==> src/rtl/sb_tx_framer_if.sv <==
// Handshake bundle between the sideband TX framer, its message encoders and the SB serializer.
// A message or word moves only on a cycle where valid && ready; valid and payload hold until then.
interface sb_tx_framer_if;
    logic        msg_valid;
    logic        msg_ready;
    logic [63:0] msg_header;
    logic [63:0] msg_data;
    logic        ser_valid;
    logic        ser_ready;
    logic [63:0] ser_data;

    modport master (
        output msg_valid, msg_header, msg_data, ser_ready,
        input  msg_ready, ser_valid, ser_data
    );

    modport slave (
        input  msg_valid, msg_header, msg_data, ser_ready,
        output msg_ready, ser_valid, ser_data
    );
endinterface

==> src/rtl/sb_tx_framer.sv <==
// Sideband TX framer: start/training pattern, CP/DP insertion, header/data framing and idle gap.
// Optional SB_TX_PARITY_INJECT_EN adds i_inject_cp_err / i_inject_dp_err for RX parity-error tests.
module sb_tx_framer #(
    parameter int MIN_PATTERN_REPS = 4,
    parameter int POST_DETECT_REPS = 4,
    parameter int GAP_CYCLES       = 2
) (
    input  logic                 i_clk,
    input  logic                 i_rst_n,
    input  logic                 i_flush,
    input  logic                 i_start_pattern,
    input  logic                 i_rx_pattern_detected,
    output logic                 o_pattern_done,
`ifdef SB_TX_PARITY_INJECT_EN
    input  logic                 i_inject_cp_err,
    input  logic                 i_inject_dp_err,
`endif
    sb_tx_framer_if.slave        bus,
    output logic                 o_msg_sent,
    output logic                 o_busy,
    output logic [2:0]           o_dbg_state
);

    typedef enum logic [2:0] {
        S_IDLE    = 3'd0,
        S_PATTERN = 3'd1,
        S_READY   = 3'd2,
        S_HEADER  = 3'd3,
        S_DATA    = 3'd4,
        S_GAP     = 3'd5
    } state_t;

    localparam logic [63:0] PATTERN_WORD = 64'hAAAA_AAAA_AAAA_AAAA;
    localparam logic [3:0]  MIN_REPS     = 4'(MIN_PATTERN_REPS);
    localparam logic [3:0]  POST_REPS    = 4'(POST_DETECT_REPS);
    localparam logic [3:0]  GAP_LAST     = 4'(GAP_CYCLES - 1);

    state_t      state_q, state_d;
    logic [3:0]  rep_cnt_q, rep_cnt_d;
    logic [3:0]  post_cnt_q, post_cnt_d;
    logic [3:0]  gap_cnt_q, gap_cnt_d;
    logic        det_q, det_d;
    logic [63:0] hdr_q, hdr_d;
    logic [63:0] data_q, data_d;
    logic        has_data_q, has_data_d;
    logic        pattern_done_q, pattern_done_d;

    logic xfer, has_data_in, cp, dp, inj_cp, inj_dp;
    logic unused_hdr_bits;

`ifdef SB_TX_PARITY_INJECT_EN
    assign inj_cp = i_inject_cp_err;
    assign inj_dp = i_inject_dp_err;
`else
    assign inj_cp = 1'b0;
    assign inj_dp = 1'b0;
`endif

    // Header bits [63:62] are replaced by {DP, CP} so the RX sees even parity.
    assign unused_hdr_bits = ^bus.msg_header[63:62];
    assign xfer        = bus.ser_valid && bus.ser_ready;
    assign has_data_in = (bus.msg_header[4:0] == 5'b11011);
    assign cp          = (^bus.msg_header[61:0]) ^ inj_cp;
    assign dp          = has_data_in & ((^bus.msg_data) ^ inj_dp);

    always_comb begin
        bus.ser_valid = 1'b0;
        bus.ser_data  = '0;
        unique case (state_q)
            S_PATTERN: begin bus.ser_valid = 1'b1; bus.ser_data = PATTERN_WORD; end
            S_HEADER:  begin bus.ser_valid = 1'b1; bus.ser_data = hdr_q;        end
            S_DATA:    begin bus.ser_valid = 1'b1; bus.ser_data = data_q;       end
            default:   ;
        endcase
    end

    assign bus.msg_ready   = (state_q == S_READY);
    assign o_busy          = !((state_q == S_IDLE) || (state_q == S_READY));
    assign o_msg_sent      = xfer && !i_flush &&
                             (((state_q == S_HEADER) && !has_data_q) || (state_q == S_DATA));
    assign o_pattern_done  = pattern_done_q;
    assign o_dbg_state     = state_q;

    always_comb begin
        state_d        = state_q;
        rep_cnt_d      = rep_cnt_q;
        post_cnt_d     = post_cnt_q;
        gap_cnt_d      = gap_cnt_q;
        det_d          = det_q;
        hdr_d          = hdr_q;
        data_d         = data_q;
        has_data_d     = has_data_q;
        pattern_done_d = 1'b0;

        if (i_flush) begin
            state_d    = S_IDLE;
            rep_cnt_d  = '0;
            post_cnt_d = '0;
            gap_cnt_d  = '0;
            det_d      = 1'b0;
        end else begin
            unique case (state_q)
                S_IDLE: begin
                    if (i_start_pattern) begin
                        state_d    = S_PATTERN;
                        rep_cnt_d  = '0;
                        post_cnt_d = '0;
                        det_d      = 1'b0;
                    end else if (bus.msg_valid) begin
                        state_d = S_READY;
                    end
                end
                S_PATTERN: begin
                    if (xfer && (rep_cnt_q != 4'd15)) rep_cnt_d = rep_cnt_q + 4'd1;
                    // The word being accepted this cycle already counts toward the minimum.
                    if (i_rx_pattern_detected && (rep_cnt_d >= MIN_REPS)) det_d = 1'b1;
                    if (xfer && det_q) begin
                        post_cnt_d = post_cnt_q + 4'd1;
                        if (post_cnt_d == POST_REPS) begin
                            state_d        = S_READY;
                            pattern_done_d = 1'b1;
                            rep_cnt_d      = '0;
                            post_cnt_d     = '0;
                            det_d          = 1'b0;
                        end
                    end
                end
                S_READY: begin
                    if (bus.msg_valid) begin
                        hdr_d      = {dp, cp, bus.msg_header[61:0]};
                        data_d     = bus.msg_data;
                        has_data_d = has_data_in;
                        state_d    = S_HEADER;
                    end
                end
                S_HEADER, S_DATA: begin
                    if (xfer) begin
                        gap_cnt_d = '0;
                        if ((state_q == S_HEADER) && has_data_q) state_d = S_DATA;
                        else if (GAP_CYCLES == 0)                 state_d = S_READY;
                        else                                      state_d = S_GAP;
                    end
                end
                S_GAP: begin
                    if (gap_cnt_q == GAP_LAST) begin
                        state_d   = S_READY;
                        gap_cnt_d = '0;
                    end else begin
                        gap_cnt_d = gap_cnt_q + 4'd1;
                    end
                end
                default: state_d = S_IDLE;
            endcase
        end
    end

    always_ff @(posedge i_clk or negedge i_rst_n) begin
        if (!i_rst_n) begin
            state_q        <= S_IDLE;
            rep_cnt_q      <= '0;
            post_cnt_q     <= '0;
            gap_cnt_q      <= '0;
            det_q          <= 1'b0;
            hdr_q          <= '0;
            data_q         <= '0;
            has_data_q     <= 1'b0;
            pattern_done_q <= 1'b0;
        end else begin
            state_q        <= state_d;
            rep_cnt_q      <= rep_cnt_d;
            post_cnt_q     <= post_cnt_d;
            gap_cnt_q      <= gap_cnt_d;
            det_q          <= det_d;
            hdr_q          <= hdr_d;
            data_q         <= data_d;
            has_data_q     <= has_data_d;
            pattern_done_q <= pattern_done_d;
        end
    end

endmodule

==> src/flat_wrapper.sv <==
// flat-port wrapper written by rule: the top's interface ports become plain ports
module sb_tx_framer_flat 
#(
    parameter int MIN_PATTERN_REPS = 4,
    parameter int POST_DETECT_REPS = 4,
    parameter int GAP_CYCLES       = 2
)
  (i_clk, i_rst_n, i_flush, i_start_pattern, i_rx_pattern_detected, o_pattern_done, o_msg_sent, o_busy, o_dbg_state, bus_msg_valid, bus_msg_header, bus_msg_data, bus_ser_ready, bus_msg_ready, bus_ser_valid, bus_ser_data);
  sb_tx_framer_if bus_i ();
  input  logic i_clk;
  input  logic i_rst_n;
  input  logic i_flush;
  input  logic i_start_pattern;
  input  logic i_rx_pattern_detected;
  output logic o_pattern_done;
  output logic o_msg_sent;
  output logic o_busy;
  output logic [2:0] o_dbg_state;
  input wire logic [$bits(bus_i.msg_valid)-1:0] bus_msg_valid;
  input wire logic [$bits(bus_i.msg_header)-1:0] bus_msg_header;
  input wire logic [$bits(bus_i.msg_data)-1:0] bus_msg_data;
  input wire logic [$bits(bus_i.ser_ready)-1:0] bus_ser_ready;
  output wire logic [$bits(bus_i.msg_ready)-1:0] bus_msg_ready;
  output wire logic [$bits(bus_i.ser_valid)-1:0] bus_ser_valid;
  output wire logic [$bits(bus_i.ser_data)-1:0] bus_ser_data;
  assign bus_i.msg_valid = bus_msg_valid;
  assign bus_i.msg_header = bus_msg_header;
  assign bus_i.msg_data = bus_msg_data;
  assign bus_i.ser_ready = bus_ser_ready;
  assign bus_msg_ready = bus_i.msg_ready;
  assign bus_ser_valid = bus_i.ser_valid;
  assign bus_ser_data = bus_i.ser_data;
  sb_tx_framer #(.MIN_PATTERN_REPS(MIN_PATTERN_REPS), .POST_DETECT_REPS(POST_DETECT_REPS), .GAP_CYCLES(GAP_CYCLES)) u_core (.i_clk(i_clk), .i_rst_n(i_rst_n), .i_flush(i_flush), .i_start_pattern(i_start_pattern), .i_rx_pattern_detected(i_rx_pattern_detected), .o_pattern_done(o_pattern_done), .bus(bus_i), .o_msg_sent(o_msg_sent), .o_busy(o_busy), .o_dbg_state(o_dbg_state));
endmodule
==> config.mk <==
export PLATFORM = ihp-sg13g2
export DESIGN_NAME = sb_tx_framer_flat
export DESIGN_NICKNAME = d
export VERILOG_FILES = /design/src/rtl/sb_tx_framer_if.sv /design/src/rtl/sb_tx_framer.sv /design/src/flat_wrapper.sv
export SDC_FILE = /design/constraint.sdc
export NUM_CORES = 1
export LEC_CHECK = 0
export BUFFER_PORTS_ARGS = -buffer_cell sg13g2_buf_2
export CAP_MARGIN = 20
export CORE_AREA = 30 30 186 189
export DETAILED_ROUTE_END_ITERATION = 6
export DIE_AREA = 0 0 216 219
export PLACE_DENSITY = 0.95
export SKIP_CTS_REPAIR_TIMING = 1
export SLEW_MARGIN = 30
export SYNTH_ARGS = -nofsm -noshare
export SYNTH_HDL_FRONTEND = slang
export SYNTH_SLANG_ARGS = --single-unit
==> constraint.sdc <==
create_clock -name i_clk -period 3.6 [get_ports i_clk]
set_clock_uncertainty 0.15 [all_clocks]
set_input_delay 0.36 -clock i_clk [delete_from_list [all_inputs] [get_ports i_clk]]
set_output_delay 0.36 -clock i_clk [all_outputs]
set_load 0.005 [all_outputs]
# Word level (Yosys, flattened, before mapping)
# Cells that the tools add are included.
# totals
word_cells,94
regBits,146
input_bits,135
out_inout_bits,72
# classes
order_cmp,1
eq_ne,16
addsub,3
reduce_logical,25
bitwise_logic,2
n_mux,38
# op_table
cell,count
64-bit one-hot mux with 3 select lines,1
64-bit parity,1
62-bit parity,1
4-bit 2-to-1 mux,13
3-bit 2-to-1 mux,8
4-bit one-hot mux with 2 select lines,3
3-bit one-hot mux with 5 select lines,1
"4-bit by 1-bit adder with 4-bit output, second input constant",3
"3-bit by 2-bit != test with 1-bit output, second input constant",4
1-bit 2-to-1 mux,11
1-bit logical AND,8
"4-bit != test, second input constant",2
"3-bit by 2-bit equality test with 1-bit output, second input constant",2
"3-bit equality test, second input constant",2
"3-bit != test, second input constant",2
3-bit AND reduction,2
6-bit AND reduction,1
3-bit nonzero test,2
"5-bit equality test, second input constant",1
"4-bit by 1-bit equality test with 1-bit output, second input constant",1
"4-bit by 3-bit equality test with 1-bit output, second input constant",1
"4-bit by 3-bit >= comparator with 1-bit output, second input constant",1
2-bit AND reduction,2
"3-bit by 1-bit equality test with 1-bit output, second input constant",1
8 further kinds,11

# Depth between registers and ports, before layout
# Gate-level depths: netlist (run 1).
# logic_depth
word_depth,15
mapped_depth,10

# Worst setup path before layout (run 1)
# Ideal clock, no wire load.
# synth_timing
path_kind,register -> output
startpoint,register u_core.state_q[2] (netlist: u_core.o_dbg_state[2])
endpoint,output port bus_ser_data[26]
stages_incl_launch_ff,9
setup_slack_ns,2.057
arrival_ns,1.033
required_ns,3.090
cell_sequence,dfrbpq_1 -> buf_16 -> nor2b_2 -> and2_1 -> buf_8 -> buf_2 -> buf_1 -> a22oi_1 -> inv_1
# synth_between
elab_chain_cells,2
word_cells_on_any_way,4
classes_between,eq/ne (3); mux (1)
# synth_rtl
item,line,rtl
"start, declared",sb_tx_framer.sv:38,"state_t state_q, state_d;"
"start signal, assigned",sb_tx_framer.sv:169,state_q <= state_d;
3-bit equality test (tied with other cells),sb_tx_framer.sv:69,unique case (state_q)
64-bit one-hot mux with 3 select lines *,sb_tx_framer.sv:69,
"end, declared",flat_wrapper.sv:25,output wire logic [$bits(bus_i.ser_data)-1:0] bus_ser_data;
# Every way passes the cells marked *; elsewhere a longest branch is shown, timed or not.

# Worst setup path after layout (run 1)
# layout_timing
startpoint,register u_core.state_q[1] (netlist: u_core.o_dbg_state[1])
endpoint,output port bus_ser_data[26]
# The elaborated chain is that of the path after synthesis.

==> results of run 1 <==
==> final timing paths <==
kind | end | slack (ns) | depth (start not counted)
worst max-delay path | bus_ser_data[26] | 0.99 | 9
worst min-delay path | u_core.hdr_q[53] | 0.05 | 2
worst max register to register | u_core.hdr_q[56] | 1.51 | 9
worst min register to register | u_core.hdr_q[63] | 0.14 | 2
max in group asynchronous | u_core.o_dbg_state[1] | 2.26 | 5
min in group asynchronous | u_core.hdr_q[33] | 0.09 | 1
==> registers in the layout, indices dropped and copies added, names as in the netlist <==
name / count
u_core.gap_cnt_q: 4
u_core.has_data_q: 1
u_core.o_pattern_done: 1
u_core.hdr_q: 64
u_core.o_dbg_state: 3
u_core.data_q: 64
u_core.post_cnt_q: 4
u_core.rep_cnt_q: 4
u_core.det_q: 1
==> cells in the final DEF, fill, tap and decap left out, types with 2 or more instances in the layout <==
master	instances
sg13g2_buf_16	16
sg13g2_nand3_1	6
sg13g2_buf_8	33
sg13g2_nor4_1	2
sg13g2_a22oi_1	33
sg13g2_xor2_1	19
sg13g2_nor3_1	6
sg13g2_a21oi_1	8
sg13g2_o21ai_1	46
sg13g2_nand2b_1	4
sg13g2_nor2_2	2
sg13g2_or3_1	3
sg13g2_nor2_1	18
sg13g2_dfrbpq_1	146
sg13g2_mux2_1	128
sg13g2_xnor2_1	112
sg13g2_nor2b_1	39
sg13g2_nand3b_1	2
sg13g2_inv_1	55
sg13g2_buf_2	206
sg13g2_nand4_1	2
sg13g2_buf_1	73
sg13g2_a21o_1	3
sg13g2_nand2_1	40
sg13g2_and2_1	9
==> kinds of logic (layout without fill, tap and decap cells) <==
group,Yosys count,after routing,synth area share [%]
XOR/XNOR,131,131,13.4
flip-flops,146,146,50.5
AND/OR/NAND/NOR,137,137,8.34
multiplexers,128,128,16.4
buffers and inverters,83,383,4.83
AO/OA/AOI/OAI,92,92,6.46
==> stage by stage <==
step / worst slack (ns) / cells / util [%]
2_1_floorplan: 2.06 / 717 / -
3_3_place_gp: 1.35 / 954 / 65.2
3_5_place_dp: 1.36 / 954 / 65.2
4_1_cts: 0.972 / 1017 / 71.6
5_1_grt: 0.803 / 1017 / 71.6
6_report: 0.987 / 1017 / 71.6
==> area by class of cell <==
| class | instances | area (µm²) |
|---|---|---|
| Clock buffer | 49 | 1500 |
| Clock inverter | 14 | 76.2 |
| Fill cell | 1023 | 7010 |
| Inverter | 41 | 223 |
| Multi-Input combinational cell | 488 | 6320 |
| Sequential cell | 146 | 7150 |
| Timing Repair Buffer | 279 | 2400 |
==> routing by layer <==
layer	wire (µm)	vias to the layer above	part of all wire (%)	GRT usage, %
Metal1	-	3118	-	-
Metal2	18500	2824	55	24.3
Metal3	14200	157	42	13.9
Metal4	1130	2	3.3	0.341
Metal5	32	-	0.095	0
==> power by group <==
part | switching, mW | internal [mW]
clock network | 0.567 | 1.33
logic | 0.794 | 0.923
registers | 0.260 | 3.17
==> Implementation_results.wiki, run 1 <==
{| class="wikitable"
! Metric !! Value
|-
| Area leader, netlist || sg13g2_dfrbpq_1
|-
| Detailed-routing iteration count for the pre-antenna-repair pass || 5
|-
| Final wirelength || 33800 µm
|-
| Remaining number of nets flagged by the antenna check after routing || 0
|-
| DRT iter0 DRCs || 287
|-
| Cells taking the most area after synthesis || sg13g2_dfrbpq_1 (51%), sg13g2_mux2_1 (16%), sg13g2_xnor2_1 (11%), sg13g2_o21ai_1 (2.9%), sg13g2_a22oi_1 (2.5%)
|-
| Worst R2R Start || u_core.o_dbg_state[2]
|-
| TritonCTS buffer count || 49
|-
| Most used flip-flop cell after synthesis || sg13g2_dfrbpq_1
|-
| Width of the die || 216 µm
|-
| Port buffer count || 204
|-
| Final setup violation count || 0
|-
| Hold crit path type || input port to flip-flop
|-
| Max-fanout violation count || 1
|-
| Tap cells || 0
|-
| NumNets Final || 1140
|-
| Slowest stage cell, crit path || sg13g2_and2_1
|-
| Wire per inst || 33.3 µm
|-
| Synthesis-to-finish area growth || 24.8%
|-
| Initial antenna violation count || 0
|-
| Synth Instances || 717
|-
| Area share of the leading cell type in the synthesized netlist || 50.5%
|-
| Outcome || finished with violations
|-
| Cell chain of the critical path || buf_1 > buf_1 > and2_1 > buf_2 > buf_1 > buf_1 > a22oi_1 > inv_1 > buf_2
|-
| Maximum clock frequency || 383 MHz
|-
| Proportion of layout cells with a drive suffix above 1 || 25.6%
|-
| Ratio of total power to cell area || 398 mW/mm²
|-
| CP Buf/Inv Count || 7
|-
| Distinct cell type count of the synthesized netlist || 32
|-
| Max_slew headroom || 83.6%
|-
| Dominant cell type by count on the critical path || sg13g2_buf_1
|-
| Top Ports || 207
|-
| Lkg Pwr || 595 nW
|-
| Maximum fanout count along the critical path || 8
|-
| Overall die area || 0.0473 mm²
|-
| Clock latency at the later pin of the worst-skew pair || 0.36 ns
|-
| GR Util All Layers || 9.32%
|-
| Number of placement rows || 42
|-
| Max Root-Sink Buffers || 3
|-
| Unrepaired setup endpoints after global routing || no
|-
| DP Wirelength || 27800 µm
|-
| Final count of pins violating max slew || 0
|-
| Max cap viols || 0
|-
| Startpoint of the most critical setup path || u_core.o_dbg_state[1]
|-
| Post-layout minimum cycle time || 2.61 ns
|-
| Failing checks || fanout limit
|-
| Maximum ir drop on the vdd rail || 0.00402 V
|-
| Worst-margin pin slew || 0.412 ns
|-
| Synthesis warning total || 1
|-
| Total Power Consumption || 7.04 mW
|-
| Cell with the most instances after synthesis || sg13g2_dfrbpq_1
|-
| Final count of hold timing violations || 0
|-
| Library cell used as clock root buffer || sg13g2_buf_8
|-
| Sequential fraction of the synthesis area || 50.5%
|-
| Net count after synthesis || 852
|-
| #FFs+latches synth || 146
|-
| Global-route wire length before repair || 49100 µm
|-
| Final design instance area without fill || 0.0177 mm²
|-
| Critical Path AT || 2.10 ns
|-
| CTS tree || built
|-
| Global placer's final weighted congestion || 0.571
|-
| Share of the clock period used by the worst path || 72.6%
|-
| Longest individual stage delay on the worst path || 0.26 ns
|-
| Average footprint of a synthesized cell || 19.7 µm²
|-
| Largest net degree at the start of global routing || 17
|-
| Ant diodes || 0
|-
| Setup Crit Path Kind || flip-flop to output port
|-
| Via count of the first global-routing pass || 6355
|-
| Via count || 6101
|-
| Number of DRC violations after detailed routing || 0
|-
| Hold_ws || 0.0486 ns
|-
| Post-Place Cell Area || 0.0161 mm²
|-
| Cell family with most CP delay || buffers and inverters
|-
| Overflow left after global routing || 0
|-
| Startpoint Class || flip-flop
|-
| Setup TNS after final layout || 0 ns
|-
| Endpoint kind of the worst setup timing path || output port
|-
| Htree depth || 5
|-
| Clock-pin slew on the worst setup and hold paths || 0.03 ns
|-
| CP required || 3.09 ns
|-
| Syn Std Cell Area || 0.0142 mm²
|-
| Initial core utilization || 57.3%
|-
| Vertical die dimension || 219 µm
|-
| Post-detailed-route via-to-cell ratio || 6.00
|-
| Most numerous cell types in the synthesized netlist || sg13g2_dfrbpq_1 (146), sg13g2_mux2_1 (128), sg13g2_xnor2_1 (112)
|-
| Core region area || 0.0247 mm²
|-
| Clock sink total || 146
|-
| Hold path startpoint || bus_msg_header[53]
|}
No activity file was read; power rests on OpenSTA's default activity.
==> run 2, diff against run 1 <==
--- a/config.mk
+++ b/config.mk
@@ -7,10 +7,10 @@
 export LEC_CHECK = 0
 export BUFFER_PORTS_ARGS = -buffer_cell sg13g2_buf_2
 export CAP_MARGIN = 20
-export CORE_AREA = 30 30 186 189
+export CORE_AREA = 30 30 201 204
 export DETAILED_ROUTE_END_ITERATION = 6
-export DIE_AREA = 0 0 216 219
-export PLACE_DENSITY = 0.95
+export DIE_AREA = 0 0 231 234
+export PLACE_DENSITY = 0.85
 export SKIP_CTS_REPAIR_TIMING = 1
 export SLEW_MARGIN = 30
 export SYNTH_ARGS = -nofsm -noshare
==> constraint.sdc (replaced) <==
create_clock -name i_clk -period 2.4 [get_ports i_clk]
set_clock_uncertainty 0.15 [all_clocks]
set_input_delay 0.24 -clock i_clk [delete_from_list [all_inputs] [get_ports i_clk]]
set_output_delay 0.24 -clock i_clk [all_outputs]
set_load 0.005 [all_outputs]
==> run 2 against run 1 <==
  * The flow still finishes with violations (fanout limit)
  * Highest routed layer is now Metal4
  * Core utilization fell by 3.0 points
  * Critical path depth fell by 2
  * Power rose by 54%
==> Implementation_results.wiki, run 2 (synthesis gave the netlist of run 1 again) <==
{| class="wikitable"
! Metric !! Value
|-
| Ratio of total power to cell area || 545 mW/mm² (+37%)
|-
| Clock sink total || 146 (unchanged)
|-
| Metal4 usage in global routing || 0.145% (-0.20 points)
|-
| Commonest cells after routing, fill and taps aside || sg13g2_buf_2 (216), sg13g2_dfrbpq_1 (146), sg13g2_mux2_1 (128), sg13g2_dlygate4sd3_1 (128), sg13g2_xnor2_1 (112)
|-
| Via count of the first global-routing pass || 6522 (+2.6%)
|-
| Max cap viols || 0 (unchanged)
|-
| Busiest layer in global routing || Metal2
|-
| Number of DRC violations after detailed routing || 0 (unchanged)
|-
| Final Non-Filler Cells || 1154 (+13%)
|-
| Hold path startpoint || i_flush
|-
| Worst-margin pin slew || 0.551 ns (+0.139 ns)
|-
| Top Ports || 207 (unchanged)
|-
| Register area || 0.00715 mm² (unchanged)
|-
| Worst-case setup slack after placement || 0.575 ns (-0.784 ns)
|-
| Final design instance area without fill || 0.0199 mm² (+13%)
|-
| Worst Hold Path Cells || 3 (+1)
|-
| Htree depth || 5 (unchanged)
|-
| Clock-pin slew on the worst setup and hold paths || 0.03 ns (about the same)
|-
| Overflow left after global routing || 0 (unchanged)
|-
| Smallest setup slack after layout || 0.261 ns (-0.726 ns)
|-
| Initial antenna violation count || 0 (unchanged)
|-
| Tap cells || 0 (unchanged)
|-
| Clock latency at the later pin of the worst-skew pair || 0.37 ns (about the same)
|-
| Width of the die || 231 µm (+6.9%)
|-
| Commonest non-fill, non-tap cell in the layout || sg13g2_buf_2
|-
| DP Wirelength || 28400 µm (+2.4%)
|-
| Ant diodes || 0 (unchanged)
|-
| Post-detailed-route via-to-cell ratio || 6.00 (about the same)
|-
| Metal3 layer usage reported by global route || 13.2% (-0.67 points)
|-
| Terminus of the critical flop-to-flop path || u_core.hdr_q[22]
|-
| NumNets Final || 1277 (+12%)
|-
| Number of fill cells || 1212 (+18%)
|-
| Maximum ir drop on the vdd rail || 0.00538 V (+34%)
|-
| Global placer's final weighted congestion || 0.577 (+1.2%)
|-
| Setup TNS after final layout || 0 ns (unchanged)
|-
| DRT iter0 DRCs || 475 (+66%)
|-
| Hold crit path type || input port to flip-flop
|-
| Number of placement rows || 45 (+7.1%)
|-
| Final setup violation count || 0 (unchanged)
|-
| Startpoint of the most critical setup path || u_core.o_dbg_state[2]
|-
| Hold EP || u_core.post_cnt_q[3]
|-
| Final wirelength || 40400 µm (+19%)
|-
| Final count of hold timing violations || 0 (unchanged)
|-
| Startpoint Class || flip-flop
|-
| Outcome || finished with violations
|-
| Initial core utilization || 48.8% (-8.5 points)
|-
| Largest net degree at the start of global routing || 17 (unchanged)
|-
| Lkg Pwr || 773 nW (+30%)
|-
| Share of the clock period used by the worst path || 89.1%
|-
| Hold_ws || 0.0145 ns (-0.0341 ns)
|-
| Failing checks || fanout limit
|-
| Library cell used as clock root buffer || sg13g2_buf_8
|-
| Worst R2R Start || u_core.o_dbg_state[2]
|-
| Multi-input combinational cell area || 0.00632 mm² (unchanged)
|-
| Final Util || 68.6% (-3.0 points)
|-
| Total Power Consumption || 10.8 mW (+54%)
|-
| Registers with the most flip-flops || u_core.data_q x64, u_core.hdr_q x64
|-
| TritonCTS buffer count || 49 (unchanged)
|-
| Endpoint kind of the worst setup timing path || output port
|-
| Wire per inst || 35.0 µm (+5.3%)
|-
| Port buffer count || 204 (unchanged)
|-
| Core region area || 0.0290 mm² (+17%)
|-
| Overall die area || 0.0541 mm² (+14%)
|-
| Proportion of layout cells with a drive suffix above 1 || 23.8% (-1.7 points)
|-
| Setup Crit Path Kind || flip-flop to output port
|-
| CTS tree || built
|-
| Unrepaired setup endpoints after global routing || no
|-
| Via count || 6921 (+13%)
|-
| Detailed-routing iteration count for the pre-antenna-repair pass || 5 (unchanged)
|-
| Max Root-Sink Buffers || 3 (unchanged)
|-
| Global-route wire length before repair || 49800 µm (+1.5%)
|-
| Vertical die dimension || 234 µm (+6.8%)
|-
| Final count of pins violating max slew || 0 (unchanged)
|-
| Max_slew headroom || 78.0% (-5.6 points)
|-
| Remaining number of nets flagged by the antenna check after routing || 0 (unchanged)
|-
| CP required || 2.01 ns (-1.08 ns)
|-
| GR Util All Layers || 8.35% (-0.97 points)
|-
| Instance count after placement with tap cells included || 963 (+0.94%)
|-
| Cell depth of the worst flop-to-flop path || 7 (-2)
|-
| Max-fanout violation count || 1 (unchanged)
|-
| Maximum clock frequency || 468 MHz
|-
| Post-layout minimum cycle time || 2.14 ns
|-
| Synthesis-to-finish area growth || 40.5%
|-
| Critical Path AT || 1.75 ns (-0.35 ns)
|-
| Metal2 track demand over resource in global routing || 20.9% (-3.4 points)
|-
| Maximum fanout count along the critical path || 8 (unchanged)
|-
| Setup slack on the worst flop-to-flop path || 0.58 ns (-0.93 ns)
|-
| Post-Place Cell Area || 0.0162 mm² (+0.80%)
|}
-- run 2: cell types whose count changed in the layout (fill, tap and decap cells not counted) --
cell,change
sg13g2_buf_1,-6
sg13g2_buf_8,+1
sg13g2_buf_2,+10
sg13g2_dlygate4sd3_1,+128
sg13g2_buf_4,+4
-- run 2: worst max-delay path, cell delays in order (launching register included) --
cell and delay (ns):
sg13g2_dfrbpq_1 0.24, sg13g2_nor2b_2 0.18, sg13g2_and2_1 0.17, sg13g2_buf_1 0.23
sg13g2_buf_1 0.25, sg13g2_nand2_1 0.12, sg13g2_o21ai_1 0.07, sg13g2_buf_2 0.12
-- run 2: worst max-delay path by stage --
stage          depth (start not counted)  slack [ns]                 to
3_3_place_gp                           7        0.59  u_core.data_q[51]
3_5_place_dp                           7        0.58   u_core.hdr_q[53]
5_1_grt                                7         0.1   bus_ser_data[39]
4_1_cts                                7        0.28   bus_ser_data[54]
2_1_floorplan                          8        0.98   bus_ser_data[26]
6_report                               7        0.26   bus_ser_data[39]
-- run 2: per-layer routing --
metal / share of wire (%) / vias up / routed length [µm]
Metal1: - / 3384 / -
Metal2: 55 / 3273 / 22100
Metal5: 0 / - / 0
Metal4: 4.7 / 0 / 1900
Metal3: 41 / 264 / 16400
-- run 2: final cells by class --
type | count | share of cell area [%]
timing repair buffer | 416 | 23.2
inverter | 41 | 1.12
multi-input combinational | 488 | 31.8
sequential | 146 | 36.0
clock buffer | 49 | 7.56
clock inverter | 14 | 0.383
-- run 2: power by group --
| group | internal, mW | switching, mW |
|---|---|---|
| logic | 1.52 | 1.28 |
| clock network | 1.99 | 0.877 |
| registers | 4.76 | 0.412 |
| total | 8.26 | 2.57 |
==> run 3, diff against run 2 <==
--- a/config.mk
+++ b/config.mk
@@ -10,6 +10,7 @@
 export CORE_AREA = 30 30 201 204
 export DETAILED_ROUTE_END_ITERATION = 6
 export DIE_AREA = 0 0 231 234
+export HOLD_SLACK_MARGIN = 0.08
 export PLACE_DENSITY = 0.85
 export SKIP_CTS_REPAIR_TIMING = 1
 export SLEW_MARGIN = 30
==> run 3 against run 2 <==
  * Clock power is essentially flat
  * The run still ends with fanout limit unresolved
  * Setup slack worse by 0.022 ns
  * Worst hold slack gained 0.12 ns
  * Flip-flop and latch count unchanged
  * Global-route usage is the same
  * Clock-buffer cell count unchanged
==> Implementation_results.wiki, run 3 (synthesis gave the netlist of run 1 again) <==
{| class="wikitable"
! Metric !! Value
|-
| Outcome || finished with violations
|-
| Failing checks || fanout limit
|-
| TritonCTS buffer count || 49 (unchanged)
|-
| Htree depth || 5 (unchanged)
|-
| Ratio of total power to cell area || 543 mW/mm² (-0.24%)
|-
| Clock sink total || 146 (unchanged)
|-
| Max Root-Sink Buffers || 3 (unchanged)
|-
| Maximum ir drop on the vdd rail || 0.00537 V (-0.16%)
|-
| Library cell used as clock root buffer || sg13g2_buf_8
|-
| Ant diodes || 0 (unchanged)
|-
| Core region area || 0.0290 mm² (unchanged)
|-
| Setup slack on the worst flop-to-flop path || 0.57 ns (about the same)
|-
| Remaining number of nets flagged by the antenna check after routing || 0 (unchanged)
|-
| Post-Place Cell Area || 0.0162 mm² (unchanged)
|-
| Endpoint kind of the worst setup timing path || output port
|-
| Worst-margin pin slew || 0.554 ns (+0.00231 ns)
|-
| Tap cells || 0 (unchanged)
|-
| Final setup violation count || 0 (unchanged)
|-
| Hold crit path type || flip-flop to flip-flop
|-
| Global placer's final weighted congestion || 0.577 (unchanged)
|-
| Slowest stage cell, crit path || sg13g2_dfrbpq_1
|-
| Overall die area || 0.0541 mm² (unchanged)
|-
| Cell chain of the critical path || nor2b_2 > and2_1 > buf_1 > buf_1 > nand2_1 > o21ai_1 > buf_2
|-
| Worst R2R Start || u_core.o_dbg_state[2]
|-
| Commonest cells after routing, fill and taps aside || sg13g2_buf_2 (216), sg13g2_dfrbpq_1 (146), sg13g2_dlygate4sd3_1 (132)
|-
| Largest net degree at the start of global routing || 17 (unchanged)
|-
| Initial antenna violation count || 0 (unchanged)
|-
| Metal4 usage in global routing || 0.145% (unchanged)
|-
| Total Power Consumption || 10.8 mW (about the same)
|-
| DRT iter0 DRCs || 433 (-8.8%)
|-
| Max_slew headroom || 77.9% (-0.092 points)
|-
| DP Wirelength || 28400 µm (unchanged)
|-
| Share of the clock period used by the worst path || 90.0% (+0.91 points)
|-
| Hold EP || u_core.hdr_q[63]
|-
| Width of the die || 231 µm (unchanged)
|-
| Final wirelength || 40500 µm (+0.24%)
|-
| NumNets Final || 1281 (+0.31%)
|-
| Metal2 track demand over resource in global routing || 20.9% (unchanged)
|-
| GR Util All Layers || 8.35% (unchanged)
|-
| Dominant cell type by count on the critical path || sg13g2_buf_1
|-
| CTS tree || built
|-
| Registers with the most flip-flops || u_core.data_q x64, u_core.hdr_q x64
|-
| Commonest non-fill, non-tap cell in the layout || sg13g2_buf_2
|-
| Hold_ws || 0.139 ns (+0.124 ns)
|-
| Overflow left after global routing || 0 (unchanged)
|-
| Initial core utilization || 48.8% (unchanged)
|-
| Final count of pins violating max slew || 0 (unchanged)
|-
| Final Non-Filler Cells || 1158 (+0.35%)
|-
| Number of fill cells || 1204 (-0.66%)
|-
| Final count of hold timing violations || 0 (unchanged)
|-
| Max cap viols || 0 (unchanged)
|-
| Hold path startpoint || u_core.hdr_q[63]
|-
| Unrepaired setup endpoints after global routing || no
|-
| Smallest setup slack after layout || 0.239 ns (-0.0219 ns)
|-
| Number of placement rows || 45 (unchanged)
|-
| Global-route wire length before repair || 49800 µm (unchanged)
|-
| Final Util || 68.9% (+0.23 points)
|-
| Metal3 layer usage reported by global route || 13.2% (unchanged)
|-
| Post-layout minimum cycle time || 2.16 ns (+0.0219 ns)
|-
| Number of DRC violations after detailed routing || 0 (unchanged)
|-
| Post-detailed-route via-to-cell ratio || 6.00 (about the same)
|-
| Startpoint Class || flip-flop
|-
| Longest individual stage delay on the worst path || 0.25 ns (about the same)
|-
| Top Ports || 207 (unchanged)
|-
| Terminus of the critical flop-to-flop path || u_core.hdr_q[22]
|-
| Lkg Pwr || 770 nW (-0.31%)
|-
| Clock-pin slew on the worst setup and hold paths || 0.03 ns (about the same)
|-
| Instance count after placement with tap cells included || 963 (unchanged)
|-
| Final design instance area without fill || 0.0200 mm² (+0.33%)
|-
| Synthesis-to-finish area growth || 41.0%
|-
| Maximum clock frequency || 463 MHz (-1.0%)
|-
| Setup Crit Path Kind || flip-flop to output port
|-
| Wire per inst || 35.0 µm (-0.11%)
|-
| Setup TNS after final layout || 0 ns (unchanged)
|-
| Port buffer count || 204 (unchanged)
|-
| Proportion of layout cells with a drive suffix above 1 || 23.7% (-0.082 points)
|-
| Clock latency at the later pin of the worst-skew pair || 0.37 ns (about the same)
|-
| Via count of the first global-routing pass || 6522 (unchanged)
|-
| Worst Hold Path Cells || 2 (-1)
|-
| Busiest layer in global routing || Metal2
|-
| Cell depth of the worst flop-to-flop path || 7 (unchanged)
|-
| Worst-case setup slack after placement || 0.575 ns (unchanged)
|-
| CP required || 2.01 ns (about the same)
|-
| Via count || 6950 (+0.42%)
|-
| Maximum fanout count along the critical path || 8 (unchanged)
|-
| Vertical die dimension || 234 µm (unchanged)
|-
| Max-fanout violation count || 1 (unchanged)
|-
| Detailed-routing iteration count for the pre-antenna-repair pass || 4 (-1)
|-
| Critical Path AT || 1.77 ns (+0.02 ns)
|}
run 3: power breakdown:
group	switching (mW)	total (mW)	internal, mW
Clock	0.876	2.87	1.99
Combinational	1.29	2.81	1.52
Sequential	0.413	5.17	4.76
Total	2.58	10.8	8.27
run 3: worst max-delay path by stage:
stage,cells past startpoint,endpoint,slack (ns),start
floorplan,8,bus_ser_data[26],0.98,u_core.o_dbg_state[2]
global placement,7,u_core.data_q[51],0.59,u_core.o_dbg_state[2]
detailed placement,7,u_core.hdr_q[53],0.58,u_core.o_dbg_state[2]
CTS,7,bus_ser_data[54],0.28,u_core.o_dbg_state[2]
global route,7,bus_ser_data[39],0.1,u_core.o_dbg_state[2]
finish,7,bus_ser_data[39],0.24,u_core.o_dbg_state[2]
run 3: layout make-up:
class                           instances  area, µm²  area share [%]
Multi-Input combinational cell        488       6320            31.7
Clock inverter                         14       76.2           0.382
Timing Repair Buffer                  420       4680            23.5
Sequential cell                       146       7150            35.8
Inverter                               41        223            1.12
Clock buffer                           49       1500            7.54
run 3: worst max-delay path: cells and delay by family (launching register included):
family	cells	cell delay, ns
DFF	1	0.25
buffers and inverters	3	0.61
and+or+nand+nor	3	0.47
AOI/OAI and AO/OA	1	0.08
run 3: metal layers:
layer / wire [µm] / share of wire, % / vias to the layer above
Metal2: 22300 / 55 / 3316
Metal4: 1820 / 4.5 / 2
Metal1: - / - / 3391
Metal5: 0 / 0 / -
Metal3: 16400 / 41 / 241
